==> config.mk <==
export PLATFORM = ihp-sg13g2
export DESIGN_NAME = packer_frame_arbiter_flat
export DESIGN_NICKNAME = d
export VERILOG_FILES = /design/src/rtl/packer_frame_arbiter_if.sv /design/src/rtl/packer_frame_arbiter.sv /design/src/flat_wrapper.sv
export SDC_FILE = /design/constraint.sdc
export NUM_CORES = 1
export LEC_CHECK = 0
export BUFFER_PORTS_ARGS = -buffer_cell sg13g2_buf_4
export CAP_MARGIN = 20
export CORE_UTILIZATION = 38
export CTS_BUF_LIST = sg13g2_buf_8
export CTS_CLUSTER_DIAMETER = 80
export CTS_CLUSTER_SIZE = 7
export DETAILED_ROUTE_END_ITERATION = 7
export GPL_ROUTABILITY_DRIVEN = 0
export GPL_TIMING_DRIVEN = 0
export PLACE_DENSITY = 0.91
export SYNTH_ARGS = -nofsm -noshare
export SYNTH_HDL_FRONTEND = slang
export SYNTH_SLANG_ARGS = --single-unit
==> constraint.sdc <==
create_clock -name clk -period 1.2 [get_ports clk]
set_input_delay 0.12 -clock clk [delete_from_list [all_inputs] [get_ports clk]]
set_output_delay 0.12 -clock clk [all_outputs]
set_load 0.01 [all_outputs]
==> src/rtl/packer_frame_arbiter_if.sv <==
// rtl/packer_frame_arbiter_if.sv - requester, packer and drain-tracking signals of the frame arbiter
// slave is the arbiter side; master is the requester/packer side.
interface packer_frame_arbiter_if #(
  parameter int NUM_SRC     = 4,
  parameter int SRC_W       = 2,
  parameter int INPUT_WIDTH = 40
);

  logic [NUM_SRC-1:0]             src_valid;
  logic [NUM_SRC*INPUT_WIDTH-1:0] src_data;
  logic [NUM_SRC-1:0]             src_ready;
  logic                           pk_valid;
  logic [INPUT_WIDTH-1:0]         pk_data;
  logic                           pk_sof;
  logic                           pk_eof;
  logic                           pk_frame_done;
  logic                           drain_id_valid;
  logic [SRC_W-1:0]               drain_src_id;
  logic [1:0]                     banks_busy;
  logic                           err_underflow;

  modport slave (
    input  src_valid, src_data, pk_frame_done,
    output src_ready, pk_valid, pk_data, pk_sof, pk_eof,
           drain_id_valid, drain_src_id, banks_busy, err_underflow
  );

  modport master (
    output src_valid, src_data, pk_frame_done,
    input  src_ready, pk_valid, pk_data, pk_sof, pk_eof,
           drain_id_valid, drain_src_id, banks_busy, err_underflow
  );

endinterface

==> src/rtl/packer_frame_arbiter.sv <==
// rtl/packer_frame_arbiter.sv - round-robin frame arbiter and ping-pong bank scheduler for the 40->66 packer
// Grants one requester per whole frame and remembers which source owns each undrained bank.
module packer_frame_arbiter #(
  parameter int NUM_SRC         = 4,
  parameter int SRC_W           = 2,
  parameter int INPUT_WIDTH     = 40,
  parameter int WORDS_PER_FRAME = 33,
  parameter int CNT_W           = 6
) (
  input logic                  clk,
  input logic                  reset_n,
  packer_frame_arbiter_if.slave bus
);

  typedef enum logic {
    S_IDLE = 1'b0,
    S_FILL = 1'b1
  } state_t;

  localparam logic [CNT_W-1:0] LAST_CNT   = CNT_W'(WORDS_PER_FRAME - 1);
  localparam logic [SRC_W:0]   NUM_SRC_W  = (SRC_W + 1)'(NUM_SRC);

  state_t                 r_state;
  state_t                 w_next_state;
  logic [SRC_W-1:0]       r_rr_ptr;
  logic [SRC_W-1:0]       r_grant;
  logic [CNT_W-1:0]       r_word_cnt;
  logic [1:0]             r_banks_busy;
  logic [SRC_W-1:0]       r_fifo_head;
  logic [SRC_W-1:0]       r_fifo_tail;
  logic                   r_err_underflow;

  logic                   w_found;
  logic [SRC_W-1:0]       w_pick;
  logic [SRC_W:0]         w_sum;
  logic [SRC_W-1:0]       w_idx;
  logic [SRC_W:0]         w_pick_inc;
  logic                   w_fill;
  logic                   w_start;
  logic                   w_grant_valid;
  logic [INPUT_WIDTH-1:0] w_grant_data;
  logic                   w_last;
  logic                   w_hs;
  logic                   w_complete;
  logic                   w_pop;
  logic                   w_underflow;

  // Round-robin search starting at r_rr_ptr; the sum never exceeds 2*NUM_SRC-2 so one subtract wraps it.
  always_comb begin
    w_found = 1'b0;
    w_pick  = '0;
    w_sum   = '0;
    w_idx   = '0;
    for (int k = 0; k < NUM_SRC; k++) begin
      w_sum = {1'b0, r_rr_ptr} + (SRC_W + 1)'(k);
      if (w_sum >= NUM_SRC_W) begin
        w_sum = w_sum - NUM_SRC_W;
      end
      w_idx = w_sum[SRC_W-1:0];
      if (!w_found && bus.src_valid[w_idx]) begin
        w_found = 1'b1;
        w_pick  = w_idx;
      end
    end
  end

  assign w_pick_inc = {1'b0, w_pick} + (SRC_W + 1)'(1);

  always_comb begin
    w_grant_data = '0;
    for (int i = 0; i < NUM_SRC; i++) begin
      if (r_grant == SRC_W'(i)) begin
        w_grant_data = bus.src_data[i*INPUT_WIDTH +: INPUT_WIDTH];
      end
    end
  end

  assign w_grant_valid = bus.src_valid[r_grant];
  assign w_fill        = (r_state == S_FILL);
  assign w_start       = (r_state == S_IDLE) && w_found && (r_banks_busy != 2'd2);
  assign w_last        = (r_word_cnt == LAST_CNT);
  assign w_hs          = w_fill && w_grant_valid;
  assign w_complete    = w_hs && w_last;
  assign w_pop         = bus.pk_frame_done && (r_banks_busy != 2'd0);
  assign w_underflow   = bus.pk_frame_done && (r_banks_busy == 2'd0);

  always_ff @(posedge clk or negedge reset_n) begin
    if (!reset_n) begin
      r_state <= S_IDLE;
    end else begin
      r_state <= w_next_state;
    end
  end

  always_comb begin
    w_next_state = r_state;
    case (r_state)
      S_IDLE:  if (w_start)    w_next_state = S_FILL;
      S_FILL:  if (w_complete) w_next_state = S_IDLE;
      default: w_next_state = S_IDLE;
    endcase
  end

  // Ready comes from registered grant only, so there is no valid->ready path.
  always_comb begin
    bus.src_ready = '0;
    bus.pk_valid  = 1'b0;
    bus.pk_data   = '0;
    bus.pk_sof    = 1'b0;
    bus.pk_eof    = 1'b0;
    if (w_fill) begin
      bus.src_ready[r_grant] = 1'b1;
      bus.pk_valid           = w_grant_valid;
      bus.pk_data            = w_grant_data;
      bus.pk_sof             = w_grant_valid && (r_word_cnt == '0);
      bus.pk_eof             = w_grant_valid && w_last;
    end
  end

  assign bus.drain_id_valid = (r_banks_busy != 2'd0);
  assign bus.drain_src_id   = r_fifo_head;
  assign bus.banks_busy     = r_banks_busy;
  assign bus.err_underflow  = r_err_underflow;

  always_ff @(posedge clk or negedge reset_n) begin
    if (!reset_n) begin
      r_grant    <= '0;
      r_rr_ptr   <= '0;
      r_word_cnt <= '0;
    end else if (w_start) begin
      r_grant    <= w_pick;
      r_rr_ptr   <= (w_pick_inc == NUM_SRC_W) ? '0 : w_pick_inc[SRC_W-1:0];
      r_word_cnt <= '0;
    end else if (w_hs) begin
      r_word_cnt <= w_last ? '0 : r_word_cnt + CNT_W'(1);
    end
  end

  // A frame can only be filling while at most one bank is busy, so push+pop sees banks_busy==1.
  always_ff @(posedge clk or negedge reset_n) begin
    if (!reset_n) begin
      r_banks_busy    <= 2'd0;
      r_fifo_head     <= '0;
      r_fifo_tail     <= '0;
      r_err_underflow <= 1'b0;
    end else begin
      if (w_complete && w_pop) begin
        r_fifo_head <= (r_banks_busy == 2'd1) ? r_grant : r_fifo_tail;
        r_fifo_tail <= r_grant;
      end else if (w_complete) begin
        if (r_banks_busy == 2'd0) begin
          r_fifo_head <= r_grant;
        end else begin
          r_fifo_tail <= r_grant;
        end
        r_banks_busy <= r_banks_busy + 2'd1;
      end else if (w_pop) begin
        r_fifo_head  <= r_fifo_tail;
        r_banks_busy <= r_banks_busy - 2'd1;
      end
      if (w_underflow) begin
        r_err_underflow <= 1'b1;
      end
    end
  end

endmodule
==> src/flat_wrapper.sv <==
// flat-port wrapper written by rule: the top's interface ports become plain ports
module packer_frame_arbiter_flat 
#(
  parameter int NUM_SRC         = 4,
  parameter int SRC_W           = 2,
  parameter int INPUT_WIDTH     = 40,
  parameter int WORDS_PER_FRAME = 33,
  parameter int CNT_W           = 6
)
  (clk, reset_n, bus_src_valid, bus_src_data, bus_pk_frame_done, bus_src_ready, bus_pk_valid, bus_pk_data, bus_pk_sof, bus_pk_eof, bus_drain_id_valid, bus_drain_src_id, bus_banks_busy, bus_err_underflow);
  packer_frame_arbiter_if #(.NUM_SRC(NUM_SRC), .SRC_W(SRC_W), .INPUT_WIDTH(INPUT_WIDTH)) bus_i ();
  input logic clk;
  input logic reset_n;
  input wire logic [$bits(bus_i.src_valid)-1:0] bus_src_valid;
  input wire logic [$bits(bus_i.src_data)-1:0] bus_src_data;
  input wire logic [$bits(bus_i.pk_frame_done)-1:0] bus_pk_frame_done;
  output wire logic [$bits(bus_i.src_ready)-1:0] bus_src_ready;
  output wire logic [$bits(bus_i.pk_valid)-1:0] bus_pk_valid;
  output wire logic [$bits(bus_i.pk_data)-1:0] bus_pk_data;
  output wire logic [$bits(bus_i.pk_sof)-1:0] bus_pk_sof;
  output wire logic [$bits(bus_i.pk_eof)-1:0] bus_pk_eof;
  output wire logic [$bits(bus_i.drain_id_valid)-1:0] bus_drain_id_valid;
  output wire logic [$bits(bus_i.drain_src_id)-1:0] bus_drain_src_id;
  output wire logic [$bits(bus_i.banks_busy)-1:0] bus_banks_busy;
  output wire logic [$bits(bus_i.err_underflow)-1:0] bus_err_underflow;
  assign bus_i.src_valid = bus_src_valid;
  assign bus_i.src_data = bus_src_data;
  assign bus_i.pk_frame_done = bus_pk_frame_done;
  assign bus_src_ready = bus_i.src_ready;
  assign bus_pk_valid = bus_i.pk_valid;
  assign bus_pk_data = bus_i.pk_data;
  assign bus_pk_sof = bus_i.pk_sof;
  assign bus_pk_eof = bus_i.pk_eof;
  assign bus_drain_id_valid = bus_i.drain_id_valid;
  assign bus_drain_src_id = bus_i.drain_src_id;
  assign bus_banks_busy = bus_i.banks_busy;
  assign bus_err_underflow = bus_i.err_underflow;
  packer_frame_arbiter #(.NUM_SRC(NUM_SRC), .SRC_W(SRC_W), .INPUT_WIDTH(INPUT_WIDTH), .WORDS_PER_FRAME(WORDS_PER_FRAME), .CNT_W(CNT_W)) u_core (.clk(clk), .reset_n(reset_n), .bus(bus_i));
endmodule
After elaboration in Yosys (flattened, before gate mapping)

Cells that the tools add are included.

Input bits: 167
Memories: 0
Latch bits: 0
Output and inout bits: 53
Bits in read-only memories: 0
Bits in writable memories: 0
Flip-flop bits (word level): 18

$lt $le $gt $ge: 10
Bitwise operators: 2
Equality and inequality tests: 9
$add $sub $neg: 11
Reductions and logical operators: 27
Multipliers: 0
Shift operators: 0
Multiplexer cells: 50
Div/mod/pow operators: 0

Operators with widths:

| operator              | number |
|---|---|
| $mux W40              | 5 |
| $mux W2               | 19 |
| $mux W6               | 3 |
| $lt A2 B3 Y1 const B  | 5 |
| $mux W1               | 15 |
| $logic_and A1 B1 Y1   | 13 |
| $bmux W1 S2           | 5 |
| $sub A2 B1 Y2 const B | 5 |
| $ge A3 B3 Y1 const B  | 3 |
| $reduce_bool A2 Y1    | 4 |
| $add A2 B1 Y3 const B | 2 |
| $add A2 B2 Y3 const B | 2 |
| $add A6 B1 Y6 const B | 1 |
| $eq A6 B6 Y1 const B  | 1 |
| $logic_not A6 Y1      | 1 |
| $reduce_and A2 Y1     | 3 |
| $eq A2 B1 Y1 const B  | 2 |
| $eq A2 B2 Y1 const B  | 2 |
| $logic_not A2 Y1      | 2 |
| $mux W4               | 1 |
| $eq A3 B3 Y1 const B  | 1 |
| $ge A2 B3 Y1 const B  | 1 |
| $logic_not A1 Y1      | 3 |
| $ne A3 B3 Y1 const B  | 1 |
| 8 further kinds       | 9 |

Logic depth before layout (Yosys ltp)

Gate-level depths: netlist (run 1).

Depth in word-level cells: 18
Mapped depth: 7

Worst setup path after synthesis (run 1)

No wires, ideal clock.

Path kind: reg2reg
Start point: register u_core.r_grant[1]
End point: register u_core.r_fifo_head[1] (netlist: u_core.bus.drain_src_id[1])
Setup time: 0.122 ns
Clock period less this slack: 1.181 ns
Stages on the path, launching flop included: 8
Data arrival time: 1.059 ns
Data required time: 1.078 ns
Path slack: 0.019 ns
Cells stage by stage: dfrbpq_1 -> buf_16 -> and2_1 -> a22oi_1 -> buf_4 -> nor4_2 -> mux2_1 -> mux2_1

Word-level cells in the longest chain between the ends: 7

Ends and longest elaborated chain:

| item                                                                       | RTL line                    | RTL |
|---|---|---|
| from (decl)                                                                | packer_frame_arbiter.sv:26  | `logic [SRC_W-1:0] r_grant;` |
| from (signal assigned)                                                     | packer_frame_arbiter.sv:131 | `r_grant <= w_pick;` |
| $bmux W1 S2                                                                | packer_frame_arbiter.sv:78  | `assign w_grant_valid = bus.src_valid[r_grant];` |
| $mux W1 (not written as such)                                              | packer_frame_arbiter.sv:78  |  |
| $logic_and A1 B1 Y1                                                        | packer_frame_arbiter.sv:82  | `assign w_hs = w_fill && w_grant_valid;` |
| $logic_and A1 B1 Y1                                                        | packer_frame_arbiter.sv:83  | `assign w_complete = w_hs && w_last;` |
| $logic_and A1 B1 Y1                                                        | packer_frame_arbiter.sv:147 | `if (w_complete && w_pop) begin` |
| $ne A3 B3 Y1 (no source line) / $reduce_bool A3 Y1 (equally long branches) | n/a                         |  |
| $reduce_and A2 Y1 (no source line)                                         | n/a                         |  |
| to (signal assigned)                                                       | packer_frame_arbiter.sv:148 | `r_fifo_head <= (r_banks_busy == 2'd1) ? r_grant : r_fifo_tail;` |
| to (signal assigned)                                                       | packer_frame_arbiter.sv:152 | `r_fifo_head <= r_grant;` |
| to (signal assigned)                                                       | packer_frame_arbiter.sv:158 | `r_fifo_head <= r_fifo_tail;` |
| to (decl)                                                                  | packer_frame_arbiter.sv:29  | `logic [SRC_W-1:0] r_fifo_head;` |

Parallel ways exist; a longest one is shown, timed or not. The select of a mux whose other input is x is not followed.
A chain may end at the register's enable or synchronous reset.

Worst setup path after layout (run 1)

Start point: register u_core.r_grant[1]
End point: register u_core.r_fifo_head[0] (netlist: u_core.bus.drain_src_id[0])

Word-level cells in the longest chain between the ends: 7

Ends and longest elaborated chain:

| item                                                                       | RTL line |
|---|---|
| $bmux W1 S2 *                                                              | packer_frame_arbiter.sv:78 |
| $mux W1 (not written as such) *                                            | packer_frame_arbiter.sv:78 |
| $logic_and A1 B1 Y1 *                                                      | packer_frame_arbiter.sv:82 |
| $logic_and A1 B1 Y1 *                                                      | packer_frame_arbiter.sv:83 |
| $logic_and A1 B1 Y1                                                        | packer_frame_arbiter.sv:147 |
| $ne A3 B3 Y1 (no source line) / $reduce_bool A3 Y1 (equally long branches) | n/a |
| $reduce_and A2 Y1 (no source line)                                         | n/a |

Mark *: on every way between the ends. The rest lies on a longest branch, timed or not. The select of a mux whose other input is x is not followed.

==> metrics.csv, run 1 <==
metric,value,unit
status,"finished, violations left",
violations,negative setup slack,
reg2regPathDepth,7,
area_growth,101,%
die_width,136,um
dieHeight,136,um
tightest_slew,0.273,ns
syn_nets,363,
cp.arrival,1.24,ns
vias,2672,
ir_drop,7.94,mV
wl,17000,um
placementRows,26,
fmax,823,MHz
grtUsageTotal,11.4,%
finalSetupViolCount,3,
path_clk_slew,0.03,ns
cts_max_path_buffers,2,
core_area,9860,um^2
combPwrFrac,73.5,%
netSwitchingPower,1.75,mW
r2r_end,u_core.bus.drain_src_id[0],
drv_cap,0,
drv_fanout,0,
htree_levels,2,
grt_max_degree,9,
tap_cells,0,
routed-wl-metal3,6890,um
drc,0,
leakage,230,nW
antenna_cells,0,
grt_pass1_wl,22300,um
grt_setup_unrepaired,yes,
final_util,78.8,%
netlist_area,3860,um^2
initial_core_util,39.1,%
cts_tree,built,
mostFrequentLayoutCell,buf_4,
r2r_setup_slack,-0.01,ns
setup.worst_path.end,u_core.bus.drain_src_id[0],
wire_per_inst,37.6,um
avgViaCountPerCell,5.91,
final_cell_mix,"buf_4, and2_1, mux4_1, buf_1, buf_8",
hold_buffers,0,
worst-path-max-fanout,8,
swShare,29.8,%
ys_seq_elements,18,
postSynthCellCount,196,
io_pins,220,
wl_metal2,9190,um
report.final.slew_viol_count,0,
crit_type,reg2reg,
startpoint,u_core.r_grant[1],
dp_hpwl,14600,um
drive_gt1_share,58.2,%
syn_avg_cell_area,19.7,um^2
initialDrtViolationCount,250,
tns,-0.0243,ns
holdWs,0.190,ns
cts_root_buffer,buf_8,
hold_violations,0,
placedCellCount,434,
slew_headroom,89.1,%
yosysSeqAreaShare,22.9,%
portBuffers,219,
final_antenna_net_count,0,
cts_buffers,5,
wl_metal4,932,um
critPathRequiredTime,1.22,ns
p_seq_share,18.4,%
grt_pass1_vias,2650,
fin_crit_sh,101,%
cell_internal_pwr,4.13,mW
clkLatencyLatePin,0.14,ns
endpoint_kind,register,
clock_skew,0.00176,ns
synth.distinct_cells,30,
nNetsFinal,619,
finalNonFillerCells,452,
p_per_area,757,nW/um^2
gr-total-overflow,0,
synth_warnings,1,
reg2reg_from,u_core.r_grant[1],
setup_slack,-0.0145,ns
start_kind,register,
drtPass1Iterations,4,
pre_cts_slack,-0.455,ns
period_needed,1.21,ns
die-area,18400,um^2
min_path_type,in2reg,
antenna_found_initial,0,
cts.sinks,18,
clkPwrFrac,8.1,%
## stage by stage
| step | cell area, um^2 | power (mW) |
|---|---|---|
| final | 7770 | 5.88 |
| after detailed placement | 7170 | 4.84 |
| after global routing | 7770 | 6.13 |
| after CTS | 7570 | 5.64 |
| after global placement | 7030 | 4.67 |
| after floorplan | 3860 | 3.31 |
## routing by layer
| metal | vias to the layer above | GRT usage, % | share of wire (%) |
|---|---|---|---|
| Metal1 | 1311 | - | - |
| Metal5 | - | 0 | 0 |
| Metal3 | 107 | 16.0 | 40 |
| Metal2 | 1254 | 31.6 | 54 |
| Metal4 | 0 | 0.0256 | 5.5 |
## cell type report
type | count | area, um^2
fill | 375 | 2090
inverter | 9 | 49.0
clock buffer | 5 | 118
buffer | 16 | 223
timing repair buffer | 250 | 3690
clock inverter | 2 | 10.9
multi-input combinational | 152 | 2790
sequential | 18 | 887
## registers in the layout, summed over array words and instances, names as in the netlist
signal	count
u_core.bus.drain_src_id	2
u_core.r_grant	2
u_core.bus.banks_busy	2
u_core.r_fifo_tail	2
u_core.r_word_cnt	6
u_core.r_rr_ptr	2
u_core.bus.err_underflow	1
u_core.r_state	1
## what timing repair did
action                     4_1_cts  5_1_grt
setup endpoints to repair       60       39
gates resized for setup         46       17
setup buffers                    7        5
pin swaps                        4        2
## worst max-delay path: stages (launching register included)
cell,delay [ns]
dfrbpq_2,0.21
buf_16,0.08
and2_2,0.10
a22oi_1,0.12
buf_4,0.12
nor4_2,0.14
mux2_1,0.21
mux2_1,0.12
## Yosys cell counts
master,number,area (um^2)
a21o_1,2,25.4
a21oi_1,7,63.5
a221oi_1,2,29.0
a22oi_1,1,10.8
and2_1,45,408
and3_1,1,12.7
buf_1,11,79.8
buf_16,1,45.4
buf_2,3,27.2
buf_4,1,14.5
buf_8,1,23.6
dfrbpq_1,18,882
inv_1,9,49.0
mux2_1,12,218
mux2_2,1,20.0
mux4_1,40,1520
nand2_1,1,7.26
nand2_2,1,10.9
nand2b_1,3,27.2
nand3_1,1,9.07
nand4_1,1,10.9
nor2_1,8,58.1
nor2b_1,6,54.4
nor2b_2,1,12.7
nor3_1,5,45.4
nor3_2,1,16.3
nor4_1,4,43.5
nor4_2,1,21.8
o21ai_1,2,18.1
xnor2_1,6,87.1
## worst min-delay path by stage
stage	startpoint	endpoint	slack, ns	cells after the start
2_1_floorplan	reset_n	u_core.bus.banks_busy[0]	0.22	0
3_3_place_gp	u_core.bus.err_underflow	u_core.bus.err_underflow	0.28	1
3_5_place_dp	u_core.bus.err_underflow	u_core.bus.err_underflow	0.28	1
4_1_cts	bus_pk_frame_done	u_core.bus.err_underflow	0.19	2
5_1_grt	bus_pk_frame_done	u_core.bus.err_underflow	0.19	2
6_report	bus_pk_frame_done	u_core.bus.err_underflow	0.19	2
## power groups by stage
stage / registers [mW] / logic (mW) / clock network [mW]
5_1_grt: 1.10 / 4.53 / 0.507
6_report: 1.08 / 4.32 / 0.473
3_3_place_gp: 1.06 / 3.61 / 0
4_1_cts: 1.08 / 4.09 / 0.474
3_5_place_dp: 1.07 / 3.77 / 0
2_1_floorplan: 1.05 / 2.26 / 0
## kinds of logic (layout without fill, tap and decap cells)
logic type      after synthesis  in the layout  share of synthesized area [%]
buf+inv                      26            282                           6.21
compound gates               14             14                           3.81
flops                        18             18                           22.9
mux                          53             53                           45.7
xor+xnor                      6              6                           2.26
simple gates                 79             79                           19.2
(Power assumes the default switching activity.)
==> inputs of run 2 (changes only) <==
--- a/config.mk
+++ b/config.mk
@@ -7,14 +7,16 @@
 export LEC_CHECK = 0
 export BUFFER_PORTS_ARGS = -buffer_cell sg13g2_buf_4
 export CAP_MARGIN = 20
-export CORE_UTILIZATION = 38
+export CELL_PAD_IN_SITES_DETAIL_PLACEMENT = 0
+export CELL_PAD_IN_SITES_GLOBAL_PLACEMENT = 1
+export CORE_UTILIZATION = 32
 export CTS_BUF_LIST = sg13g2_buf_8
 export CTS_CLUSTER_DIAMETER = 80
 export CTS_CLUSTER_SIZE = 7
 export DETAILED_ROUTE_END_ITERATION = 7
 export GPL_ROUTABILITY_DRIVEN = 0
 export GPL_TIMING_DRIVEN = 0
-export PLACE_DENSITY = 0.91
+export PLACE_DENSITY = 0.95
 export SYNTH_ARGS = -nofsm -noshare
 export SYNTH_HDL_FRONTEND = slang
 export SYNTH_SLANG_ARGS = --single-unit
==> constraint.sdc (replaced) <==
create_clock -name clk -period 1.51 [get_ports clk]
set_input_delay 0.151 -clock clk [delete_from_list [all_inputs] [get_ports clk]]
set_output_delay 0.151 -clock clk [all_outputs]
set_load 0.01 [all_outputs]
==> metrics.csv, run 2 (synthesized netlist as in run 1, its figures left out) <==
metric,value,unit
min_path_type,in2async,
grt_max_degree,9,
antenna_cells,0,
wl,15600,um
clkLatencyLatePin,0.14,ns
htree_levels,2,
area_growth,92.1,%
start_kind,register,
reg2reg_from,u_core.r_grant[1],
placementRows,28,
drtPass1Iterations,4,
cts_max_path_buffers,2,
report.final.slew_viol_count,0,
largest-register,u_core.r_word_cnt,
cts_root_buffer,buf_8,
status,finished clean,
drv_cap,0,
nNetsFinal,607,
final_area,7410,um^2
die_width,145,um
ir_drop,8.64,mV
setup_slack,0.0734,ns
slew_headroom,89.1,%
largest_register_ffs,6,
setup.worst_path.end,bus_pk_data[3],
cts_tree,built,
critPathRequiredTime,1.36,ns
final_cell_mix,"buf_4, and2_1, mux4_1, buf_1, dfrbpq_1",
path_clk_slew,0.03,ns
swShare,29.5,%
busiest_layer,Metal2,
grt_use_metal3,15.5,%
gr-total-overflow,0,
tightest_slew,0.274,ns
core_area,11600,um^2
grt_pass1_wl,22600,um
clkPwrFrac,8.8,%
crit_type,reg2out,
nFillCells,584,
r2r_setup_slack,0.10,ns
startpoint,u_core.r_grant[1],
cp_top_family,buffers and inverters,
cp_common_cell,buf_4,
mostFrequentLayoutCell,buf_4,
initialDrtViolationCount,111,
endpoint_kind,primary output,
pre_cts_slack,-0.167,ns
dp_hpwl,14300,um
cp.arrival,1.29,ns
placed_cell_area,7170,um^2
die-area,21000,um^2
portBuffers,219,
fin_crit_sh,95.1,%
grt_setup_unrepaired,no,
drive_gt1_share,56.1,%
clock_skew,0.00275,ns
reg2regPathDepth,7,
drc,0,
finalSetupViolCount,0,
fmax,696,MHz
tap_cells,0,
drv_fanout,0,
cell_internal_pwr,3.04,mW
cts.sinks,18,
combPwrFrac,71.6,%
final_antenna_net_count,0,
power,4.31,mW
io_pins,220,
leakage,340,nW
postCtsSetupBuffers,0,
avgViaCountPerCell,5.50,
hold_violations,0,
path_cells,buf_16 > buf_4 > buf_2 > buf_4 > mux4_1 > and2_1 > buf_4,
dieHeight,145,um
initial_core_util,33.3,%
use_metal4,0.0873,%
worst-path-max-fanout,8,
wire_per_inst,35.4,um
p_seq_share,19.6,%
cts_buffers,5,
hold_buffers,0,
netSwitchingPower,1.27,mW
path_buf_inv,5,
cpPeakStageDelay,0.26,ns
period_needed,1.44,ns
p_per_area,581,nW/um^2
cp_slowest_cell,mux4_1,
grt_pass1_vias,2603,
r2r_end,u_core.bus.drain_src_id[1],
antenna_found_initial,0,
grtUsageTotal,9.98,%
worstSetupPathDepth,7,
vias,2420,
metal2_usage,25.5,%
run 2: cell types whose count changed in the layout (fill, tap and decap cells not counted), sizes merged:
cell,before,now
buf,271,259
run 2: layout make-up:
cell class	instances	area [um^2]	area share, %
Timing Repair Buffer	237	3410	46.1
Multi-Input combinational cell	152	2740	37.0
Sequential cell	18	882	11.9
Buffer	17	192	2.60
Clock buffer	5	118	1.59
Inverter	9	49.0	0.661
Clock inverter	2	10.9	0.147
run 2: repair_timing:
action | in CTS | in global routing
pin swaps | 0 | 2
gates resized for setup | 16 | 9
setup endpoints to repair | 41 | 39
run 2: worst min-delay path by stage:
stage | end | cells past startpoint | from | slack, ns
detailed placement | u_core.bus.err_underflow | 1 | u_core.bus.err_underflow | 0.29
finish | u_core.r_word_cnt[2] | 1 | reset_n | 0.20
floorplan | u_core.bus.banks_busy[0] | 0 | reset_n | 0.25
CTS | u_core.r_word_cnt[2] | 1 | reset_n | 0.20
global placement | u_core.bus.err_underflow | 1 | u_core.bus.err_underflow | 0.28
global route | u_core.r_word_cnt[2] | 1 | reset_n | 0.19
run 2: through the flow:
step / std cells / utilization (%) / hold WS, ns / TNS (ns)
global route: 440 / 63.9 / 0.193 / 0
finish: 440 / 63.9 / 0.200 / 0
floorplan: 196 / - / 0.248 / 0
detailed placement: 433 / 61.9 / 0.290 / -4.23
CTS: 440 / 63.4 / 0.195 / 0
global placement: 415 / 60.7 / 0.277 / 0
run 2: per-layer routing:
layer / routed length [um] / share of wire, %
Metal5: 0 / 0
Metal3: 6980 / 45
Metal4: 225 / 1.4
Metal2: 8380 / 54
run 2: power by group through the flow:
stage | logic (mW) | clock network, mW | registers [mW]
after floorplan | 1.79 | 0 | 0.833
after CTS | 3.03 | 0.385 | 0.843
final | 3.08 | 0.379 | 0.843
after global routing | 3.26 | 0.409 | 0.853
after detailed placement | 2.99 | 0 | 0.848
after global placement | 2.89 | 0 | 0.845
